$ cat src/rtl/alu_arbiter.sv
// rtl/alu_arbiter.sv - round-robin arbiter sharing one 8-bit-result ALU between two requesters (optional ALU_ARB_ACC_EN: op 110 accumulates on previous result)
module alu_arbiter (
    input  logic       Clock,
    input  logic       Resetn,
    input  logic       Req0,
    input  logic [2:0] Op0,
    input  logic [3:0] A0,
    input  logic [3:0] B0,
    input  logic       Req1,
    input  logic [2:0] Op1,
    input  logic [3:0] A1,
    input  logic [3:0] B1,
    output logic [1:0] Grant,
    output logic       Ack0,
    output logic       Ack1,
    output logic       Busy,
    output logic [7:0] Result
);

    typedef enum logic [1:0] {
        S_IDLE = 2'd0,
        S_EXEC = 2'd1,
        S_RESP = 2'd2
    } state_t;

    state_t     state_q;
    logic       prio_q;
    logic       winner_q;
    logic [1:0] grant_q;
    logic       ack0_q;
    logic       ack1_q;
    logic       busy_q;
    logic [7:0] result_q;
    logic [2:0] op_q;
    logic [3:0] a_q;
    logic [3:0] b_q;

    logic       pick1_d;
    logic [7:0] alu_d;

    // Gate-level style 4-bit adder; carry-out is intentionally dropped
    function automatic logic [3:0] rca4(input logic [3:0] x, input logic [3:0] y);
        logic       c;
        logic [3:0] s;
        c = 1'b0;
        s = 4'h0;
        for (int i = 0; i < 4; i++) begin
            s[i] = x[i] ^ y[i] ^ c;
            c    = (x[i] & y[i]) | (c & (x[i] ^ y[i]));
        end
        return s;
    endfunction

    // Requester 1 wins when it is alone, or when both ask and priority points at it
    always_comb begin
        pick1_d = Req1 && (!Req0 || prio_q);
    end

    // ALU over the latched opcode/operands
    always_comb begin
        alu_d = 8'h00;
        case (op_q)
            3'b000:  alu_d = {4'h0, a_q + 4'd1};
            3'b001:  alu_d = {4'h0, rca4(a_q, b_q)};
            3'b010:  alu_d = {4'h0, a_q + b_q};
            3'b011:  alu_d = {a_q | b_q, a_q ^ b_q};
            3'b100:  alu_d = {7'b0, |{a_q, b_q}};
            3'b101:  alu_d = {a_q, b_q};
`ifdef ALU_ARB_ACC_EN
            3'b110:  alu_d = {4'h0, result_q[3:0] + b_q};
`else
            3'b110:  alu_d = 8'h00;
`endif
            default: alu_d = 8'h00;
        endcase
    end

    // Transaction FSM: grant/latch, execute/ack, release/rotate priority
    always_ff @(posedge Clock) begin
        if (!Resetn) begin
            state_q  <= S_IDLE;
            prio_q   <= 1'b0;
            winner_q <= 1'b0;
            grant_q  <= 2'b00;
            ack0_q   <= 1'b0;
            ack1_q   <= 1'b0;
            busy_q   <= 1'b0;
            result_q <= 8'h00;
            op_q     <= 3'b000;
            a_q      <= 4'h0;
            b_q      <= 4'h0;
        end else begin
            case (state_q)
                S_IDLE: begin
                    if (Req0 || Req1) begin
                        winner_q <= pick1_d;
                        op_q     <= pick1_d ? Op1 : Op0;
                        a_q      <= pick1_d ? A1 : A0;
                        b_q      <= pick1_d ? B1 : B0;
                        grant_q  <= pick1_d ? 2'b10 : 2'b01;
                        busy_q   <= 1'b1;
                        state_q  <= S_EXEC;
                    end
                end
                S_EXEC: begin
                    result_q <= alu_d;
                    ack0_q   <= !winner_q;
                    ack1_q   <= winner_q;
                    state_q  <= S_RESP;
                end
                S_RESP: begin
                    ack0_q  <= 1'b0;
                    ack1_q  <= 1'b0;
                    grant_q <= 2'b00;
                    busy_q  <= 1'b0;
                    prio_q  <= ~winner_q;
                    state_q <= S_IDLE;
                end
                default: begin
                    state_q <= S_IDLE;
                end
            endcase
        end
    end

    assign Grant  = grant_q;
    assign Ack0   = ack0_q;
    assign Ack1   = ack1_q;
    assign Busy   = busy_q;
    assign Result = result_q;

endmodule

$ cat config.mk
export PLATFORM = ihp-sg13g2
export DESIGN_NAME = alu_arbiter
export DESIGN_NICKNAME = d
export VERILOG_FILES = /design/src/rtl/alu_arbiter.sv
export SDC_FILE = /design/constraint.sdc
export NUM_CORES = 1
export LEC_CHECK = 0
export BUFFER_PORTS_ARGS = -buffer_cell sg13g2_buf_2
export CORE_UTILIZATION = 56
export DETAILED_ROUTE_END_ITERATION = 8
export PLACE_DENSITY = 0.88
export SLEW_MARGIN = 25
export SYNTH_ARGS = -nofsm -noshare
export SYNTH_HDL_FRONTEND = slang
export SYNTH_SLANG_ARGS = --single-unit
$ cat constraint.sdc
create_clock -name Clock -period 1.35 [get_ports Clock]
set_input_delay 0.135 -clock Clock [delete_from_list [all_inputs] [get_ports Clock]]
set_output_delay 0.135 -clock Clock [all_outputs]
set_load 0.05 [all_outputs]
==> results of run 1 <==
-- registers in the layout, summed over array words and instances (netlist names) --
signal,cells
state_q,2
op_q,3
Ack1,1
Grant,2
Result,8
Busy,1
b_q,4
prio_q,1
a_q,4
winner_q,1
Ack0,1
-- worst max-delay path: stages, from the launching register on --
cell	delay, ps
dfrbpq_1	270
a22oi_1	140
or3_1	180
a21oi_1	100
mux2_1	190
o21ai_1	110
nand3_1	80
-- power groups by stage --
stage	clock, mW	sequential, mW	combinational [mW]
after detailed placement	0	1.25	0.387
final	0.303	1.23	0.390
after CTS	0.314	1.23	0.388
after global routing	0.345	1.24	0.429
after global placement	0	1.25	0.378
after floorplan	0	1.27	0.263
-- synth_stat cells, drive strengths merged --
library cell	number	area [sq um]
a21oi	7	63.5
xnor2	7	102
nor4	1	10.9
tiehi	1	7.26
nand4	4	43.5
o21ai	28	254
dfrbpq	28	1370
nor2	16	120
nand3	3	27.2
inv	10	54.4
a22oi	11	119
nand2	18	131
a221oi	1	14.5
nand2b	3	32.7
or2	6	54.4
or3	1	12.7
buf	13	171
a21o	2	25.4
and2	21	191
mux2	19	345
or4	1	14.5
nor3	2	25.4
nor2b	11	103
and3	1	12.7
-- path summary, 6_finish.rpt --
path              depth (start not counted)  slack [ps]                      to                   from
setup reg to reg                          6         160  Result[3]$_SDFFE_PN0P_    b_q[0]$_SDFFE_PN0P_
hold / removal                            3         160   Grant[0]$_SDFFE_PN0P_                   Req0
setup / recovery                          6         160  Result[3]$_SDFFE_PN0P_    b_q[0]$_SDFFE_PN0P_
hold reg to reg                           2         310   Grant[0]$_SDFFE_PN0P_  Grant[0]$_SDFFE_PN0P_
-- layout by cell type, fill, tap and decap left out, drive strengths merged --
master  count
a21o        2
tiehi      28
nand3       3
nand2      18
nor2       16
o21ai      28
xnor2       7
nand2b      3
nor4        1
mux2       19
buf        61
a21oi       7
and2       21
dfrbpq     28
a221oi      1
nor2b      11
a22oi      11
nor3        2
nand4       4
and3        1
inv        10
or3         1
or4         1
or2         6
-- metal layers --
layer | wire [microns] | GRT usage | up-vias
Metal1 | - | - | 877
Metal2 | 3010 | 0.184 | 692
Metal3 | 2610 | 0.104 | 58
Metal4 | 354 | 0.00231 | 0
Metal5 | 0 | 0 | -
-- through the flow --
step | setup WS, ps | hold WS [ps] | instance area [sq um] | std cells
6_report | 159 | 162 | 3930 | 290
3_3_place_gp | 189 | 296 | 3860 | 285
5_1_grt | 48.5 | 153 | 3930 | 290
3_5_place_dp | 151 | 298 | 3860 | 285
4_1_cts | 168 | 152 | 3930 | 290
2_1_floorplan | 339 | 263 | 3500 | 242
-- cell type report --
type,count,share of cell area
repair buffers,56,0.133
tie cells,28,0.0517
clock buffers,5,0.0185
inverters,10,0.0139
multi-input cells,163,0.433
flip-flops and latches,28,0.349
-- logic make-up after synthesis --
kind of cell | Yosys count | share of synthesized area
and+or+nand+nor | 88 | 0.235
AOI/OAI and AO/OA | 49 | 0.144
DFF | 28 | 0.415
buffers and inverters | 23 | 0.0681
muxes | 19 | 0.104
xor gates and xnor gates | 7 | 0.0307
other | 1 | 0.00220
==> flow_summary.ini, run 1 <==
[detailed_routing]
num_vias = 1627
wl_microns = 5980
drtIter0Drc = 144
drc = 0
antenna_left = 0
drt_pre_antenna_iters = 4
routedWlPerCell_microns = 20.6
vias_per_cell = 5.61

[placement]
gp_congestion = 0.507
io_buffers = 38
detailed_place_hpwl_microns = 4920

[global_route]
antenna_found_initial = 0
overflow = 0
grt_pass1_vias = 1676
grt_max_degree = 9
grt_usage = 0.0700
grt_pass1_wl_microns = 9760

[power_and_ir_drop]
switching_share = 0.215
p_sw_mw = 0.415
pwr-share-seq = 0.640
p_comb_frac = 0.202
leakage_nw = 115
total_power_mw = 1.93
ir_drop_mv = 3.27
clkPwrFrac = 0.157
powerDensity_nw_per_um2 = 491
intPower_mw = 1.51

[finish]
fin_util = 0.717
area_delta_synth_final_pct = 18.8
nNetsFinal = 318
multi_input_area_sq_um = 1700
seq_area_sq_um = 1370
fill_cells = 283
antenna_cells = 0
drive_above_1_share = 0.172

[worst_hold_path]
hp-class = in2reg

[synthesis]
synth.distinct_cells = 31
syn_inst = 215
synth_area_sq_um = 3310
syn_area_per_cell_sq_um = 15.4
synth.yosys.seq_area_share = 0.415
synth-seq-cells = 28
yosysWarnings = 1

[timing]
setup_violations = 0
max_freq_mhz = 839
worst-slew-pin-transition_ps = 358
fin_setup_tns_ps = 0
finClkSkew_ps = 4.34
drv_fanout = 0
period_needed_ps = 1190
rsz0062_at_grt = no
relSlewSlack = 0.857
fin_crit_sh = 0.882
finalHoldViolCount = 0
slew_viol_final = 0

[worst_setup_path]
required_ps = 1420
crit_fanout = 8
worst-setup-path-type = reg2reg
critPathLaunchType = flip-flop
arrival_ps = 1260
crit_path_end_kind = flip-flop

[clock_tree]
cts.sinks = 28
cts_setup_buffers = 0
cts_tree = done
path_clk_slew_ps = 50
cts_max_level = 2
cts_root_buf = buf_4
cts_resized = 0
cts_hold_buf = 0
numCtsBuffers = 5
clkLatencyLatePin_ps = 200
clockBufferDepth = 2

[floorplan]
rows = 19
die_w_microns = 112
ios = 39
initial_utilization = 0.603
n_tap_cell = 0
dieArea_sq_um = 12500
die_h_microns = 112
design.core.area_sq_um = 5480

[run_status]
status = completed

[job]
drv_cap = 0
No activity file was read; power rests on OpenSTA's default activity.
==> inputs of run 2 (changes only) <==
Settings changed: REMOVE_ABC_BUFFERS set to 1.
Clock period 1.35 ns to 1.3 ns, I/O delays scaled along.
==> flow_summary.ini, run 2 (synthesis gave the netlist of run 1 again) <==
[run_status]
status = completed

[power_and_ir_drop]
ir_drop_mv = 8.55
intPower_mw = 1.57
pwr-share-seq = 0.641
leakage_nw = 118
clkPwrFrac = 0.157
powerDensity_nw_per_um2 = 507
p_comb_frac = 0.202
switching_share = 0.217
p_sw_mw = 0.435

[timing]
fin_crit_sh = 0.916
finalHoldViolCount = 0
rsz0062_at_grt = no
drv_fanout = 0
period_needed_ps = 1190
finClkSkew_ps = 6.02
setup_violations = 0
slew_viol_final = 0
fin_setup_tns_ps = 0
max_freq_mhz = 839
relSlewSlack = 0.880
worst-slew-pin-transition_ps = 300

[placement]
io_buffers = 38
detailed_place_hpwl_microns = 5070
dpl.cell_count = 288
gp_congestion = 0.474
placed_area_sq_um = 3850

[detailed_routing]
vias_per_cell = 5.54
num_vias = 1644
routedWlPerCell_microns = 20.9
antenna_left = 0
drc = 0
drt_pre_antenna_iters = 4
wl_microns = 6210
drtIter0Drc = 162

[worst_setup_path]
arrival_ps = 1270
required_ps = 1380
crit_fanout = 6
worst-setup-path-type = reg2reg
crit_path_end_kind = flip-flop
critPathLaunchType = flip-flop

[finish]
nNetsFinal = 325
largest_reg_flops = 8
area_delta_synth_final_pct = 19.4
instances_no_fill = 297
final_area_sq_um = 3950
antenna_cells = 0
final_cell_mix = 39 x buf_2, 28 x dfrbpq_1, 28 x tiehi, 28 x o21ai_1, 23 x buf_1
drive_above_1_share = 0.165
mostFrequentLayoutCell = buf_2

[floorplan]
dieArea_sq_um = 12500
initial_utilization = 0.603
ios = 39
die_w_microns = 112
design.core.area_sq_um = 5480
die_h_microns = 112
rows = 19
n_tap_cell = 0

[clock_tree]
clockBufferDepth = 2
cts_max_level = 2
cts_root_buf = buf_4
clkLatencyLatePin_ps = 200
cts.sinks = 28
cts_resized = 0
numCtsBuffers = 5
path_clk_slew_ps = 50
cts_tree = done

[global_route]
antenna_found_initial = 0
overflow = 0
grt_usage = 0.0717
grt_pass1_vias = 1673
grt_pass1_wl_microns = 10200
grt_max_degree = 9

[worst_hold_path]
hp-class = in2reg

[job]
drv_cap = 0
## run 2: cell count changes in the layout (fill, tap and decap cells not counted), sizes merged
cell  change
buf       +7
## run 2: path summary, 6_finish.rpt
check                  startpoint                      to  slack (ps)  cells after the start
max          op_q[1]$_SDFFE_PN0P_  Result[2]$_SDFFE_PN0P_         110                      7
min                          Req0   Grant[0]$_SDFFE_PN0P_         180                      3
max reg2reg  op_q[1]$_SDFFE_PN0P_  Result[2]$_SDFFE_PN0P_         110                      7
min reg2reg     Ack1$_SDFFE_PN0P_       Ack1$_SDFFE_PN0P_         330                      2
## run 2: repair_timing
action,in CTS,in global routing
setup endpoints to repair,0,1
hold buffers,0,0
setup buffers,0,4
## run 2: final cells by class
| type | count | area (sq um) |
|---|---|---|
| tie | 28 | 203 |
| inverter | 10 | 54.4 |
| sequential | 28 | 1370 |
| multi-input combinational | 163 | 1700 |
| clock buffer | 5 | 72.6 |
| fill | 266 | 1530 |
| timing repair buffer | 63 | 544 |
## run 2: through the flow
| step | hold slack (ps) | utilization | setup slack, ps | total power, mW |
|---|---|---|---|---|
| finish | 176 | 0.720 | 109 | 2.00 |
| global route | 166 | 0.720 | 32.5 | 2.09 |
| CTS | 165 | 0.715 | 128 | 2.00 |
| detailed placement | 313 | 0.702 | 133 | 1.69 |
| global placement | 296 | 0.702 | 183 | 1.68 |
| floorplan | 217 | - | 75.0 | 1.56 |
## run 2: routing by layer
layer | wire length (microns) | global-route usage
Metal2 | 3350 | 0.187
Metal3 | 2620 | 0.109
Metal4 | 209 | 0.000385
Metal5 | 24 | 0
## run 2: worst max-delay path: stages, from the launching register on
cell	delay [ps]
dfrbpq_1	240
nor2b_2	180
buf_1	110
nand3_1	80
a22oi_1	150
xnor2_1	100
a221oi_1	160
nor2_1	60
## run 2: power by group through the flow
stage          Sequential (mW)  Combinational, mW  Clock [mW]
2_1_floorplan             1.33              0.223           0
3_3_place_gp              1.30              0.383           0
3_5_place_dp              1.30              0.396           0
4_1_cts                   1.28              0.397       0.327
5_1_grt                   1.29              0.445       0.359
6_report                  1.28              0.405       0.313
==> inputs of run 3 (changes only) <==
Settings changed: ABC_AREA set to 1, CORE_UTILIZATION 56 to 54, PLACE_DENSITY 0.88 to 0.87.
==> flow_summary.ini, run 3 <==
[clock_tree]
cts_root_buf = buf_4
cts.sinks = 28
clkLatencyLatePin_ps = 190
cts_tree = done
cts_max_level = 2
cts_setup_buffers = 0
path_clk_slew_ps = 50
clockBufferDepth = 2
numCtsBuffers = 5

[worst_setup_path]
rr_worst_depth = 9
cp_cell_sequence = nor2_2 > nand2_2 > nor2_2 > nor2_1 > nand3_1 > nand3_1 > nand3_1 > nand3_1 > a21oi_1
critPathMaxStageDelay_ps = 230
crit_fanout = 7
critPathLaunchType = flip-flop
required_ps = 1370
crit_path_end_kind = flip-flop
arrival_ps = 1220
critical_path.most_common_cell = nand3_1
worst-setup-path-type = reg2reg
slowest_stage = dfrbpq_1

[synthesis]
synth_flop_cell = dfrbpq_1
synth.distinct_cells = 27
synth.yosys.seq_area_share = 0.477
synth_top_cell_by_area = dfrbpq_1
syn_area_per_cell_sq_um = 14.2
netlist.area_leader.share = 0.477
synth_most_common_cell = a21oi_1
synth_area_sq_um = 2880
syn_inst = 202
synth-seq-cells = 28
synth_area_leaders = dfrbpq_1 48%, a21oi_1 9.1%, nand2_1 7.1%
yosysWarnings = 1
synth_common_cells = 29 x a21oi_1, 28 x dfrbpq_1, 28 x nand2_1

[global_route]
antenna_found_initial = 0
grt_pass1_wl_microns = 9240
overflow = 0
grt_usage = 0.0690
grt_pass1_vias = 1600
grt_max_degree = 9

[placement]
detailed_place_hpwl_microns = 4600
gp_congestion = 0.525
io_buffers = 38
dpl.cell_count = 273

[worst_hold_path]
hp-class = in2reg
holdPathStages = 3

[power_and_ir_drop]
switching_share = 0.229
clkPwrFrac = 0.157
p_sw_mw = 0.457
p_comb_frac = 0.189
powerDensity_nw_per_um2 = 567
ir_drop_mv = 5.34
total_power_mw = 1.99
pwr-share-seq = 0.654
leakage_nw = 104
intPower_mw = 1.53

[timing]
slew_viol_final = 0
period_needed_ps = 1140
finClkSkew_ps = 1.85
max_freq_mhz = 877
drv_fanout = 0
relSlewSlack = 0.897
worst-slew-pin-transition_ps = 258
finalHoldViolCount = 0
fin_setup_tns_ps = 0
setup_violations = 0
timing.hold.ws_ps = 99.8
fin_crit_sh = 0.877
rsz0062_at_grt = no

[floorplan]
dieArea_sq_um = 11700
die_h_microns = 108
rows = 18
die_w_microns = 108
initial_utilization = 0.584
design.core.area_sq_um = 4930
ios = 39
n_tap_cell = 0

[finish]
drive_above_1_share = 0.201
final_cell_mix = 40 x buf_2, 29 x a21oi_1, 28 x dfrbpq_1, 28 x tiehi, 28 x nand2_1
mostFrequentLayoutCell = buf_2
largest_reg_flops = 8
area_delta_synth_final_pct = 22.1
fin_util = 0.712
nNetsFinal = 306
instances_no_fill = 278
antenna_cells = 0

[detailed_routing]
drc = 0
drtIter0Drc = 113
antenna_left = 0
routedWlPerCell_microns = 20.1
num_vias = 1554
drt_pre_antenna_iters = 4
wl_microns = 5580
vias_per_cell = 5.59

[run_status]
status = completed

[job]
drv_cap = 0
-- run 3: changes by cell type after synthesis, moves of 4 or more --
cell,previous run,this run
a221oi_1,1,6
mux2_1,19,0
or2_1,6,0
nor2b_1,10,4
nand4_1,4,0
nor3_1,1,6
a21oi_1,7,29
and2_1,21,0
xnor2_1,7,2
nand2_1,18,28
o21ai_1,28,15
inv_1,10,24
nor2_1,15,24
-- run 3: area by class of cell --
type | count | area [sq um]
inverters | 27 | 156
flip-flops and latches | 28 | 1370
multi-input cells | 141 | 1280
fillers | 251 | 1420
tie cells | 28 | 203
repair buffers | 49 | 428
clock buffers | 5 | 72.6
-- run 3: per-layer routing --
metal	share of wire	wire length [microns]	up-vias	track usage
Metal5	0	0	-	0
Metal2	0.51	2860	700	0.173
Metal4	0.033	183	0	0.00364
Metal1	-	-	823	-
Metal3	0.45	2530	31	0.108
-- run 3: timing repair --
| item | 4_1_cts | 5_1_grt |
|---|---|---|
| hold endpoints to repair | 0 | 0 |
| setup endpoints to repair | 0 | 2 |
| resized for setup | 0 | 1 |
| hold buffers | 0 | 0 |
-- run 3: power by group through the flow --
stage               clock, mW  combinational (mW)  sequential (mW)
global route            0.349               0.421             1.31
CTS                     0.319               0.374             1.30
finish                  0.313               0.377             1.30
floorplan                   0               0.197             1.37
detailed placement          0               0.372             1.32
global placement            0               0.367             1.31
-- run 3: cells by family after synthesis --
group                     synth area share
AOI/OAI and AO/OA                    0.208
xor gates and xnor gates            0.0151
buffers and inverters               0.0757
DFF                                  0.477
other                              0.00252
and+or+nand+nor                      0.222
-- run 3: worst max-delay path: cells and delay by family, from the launching register on --
kind / cells / cell delay, ps
simple gates: 8 / 730
flops: 1 / 230
compound gates: 1 / 70
-- run 3: worst paths after layout --
| check | from | endpoint | slack [ps] |
|---|---|---|---|
| hold / removal | Resetn | Result[2]$_SDFFE_PN0P_ | 100 |
| setup / recovery | op_q[2]$_SDFFE_PN0P_ | Result[3]$_SDFFE_PN0P_ | 160 |
| hold reg to reg | Busy$_SDFFE_PN0P_ | Busy$_SDFFE_PN0P_ | 310 |
| setup reg to reg | op_q[2]$_SDFFE_PN0P_ | Result[3]$_SDFFE_PN0P_ | 160 |
-- run 3: stage by stage --
stage | setup WS (ps) | cell area, sq um
finish | 159 | 3510
global route | 1.39 | 3510
CTS | 130 | 3510
detailed placement | 141 | 3440
global placement | 199 | 3440
floorplan | 336 | 3010
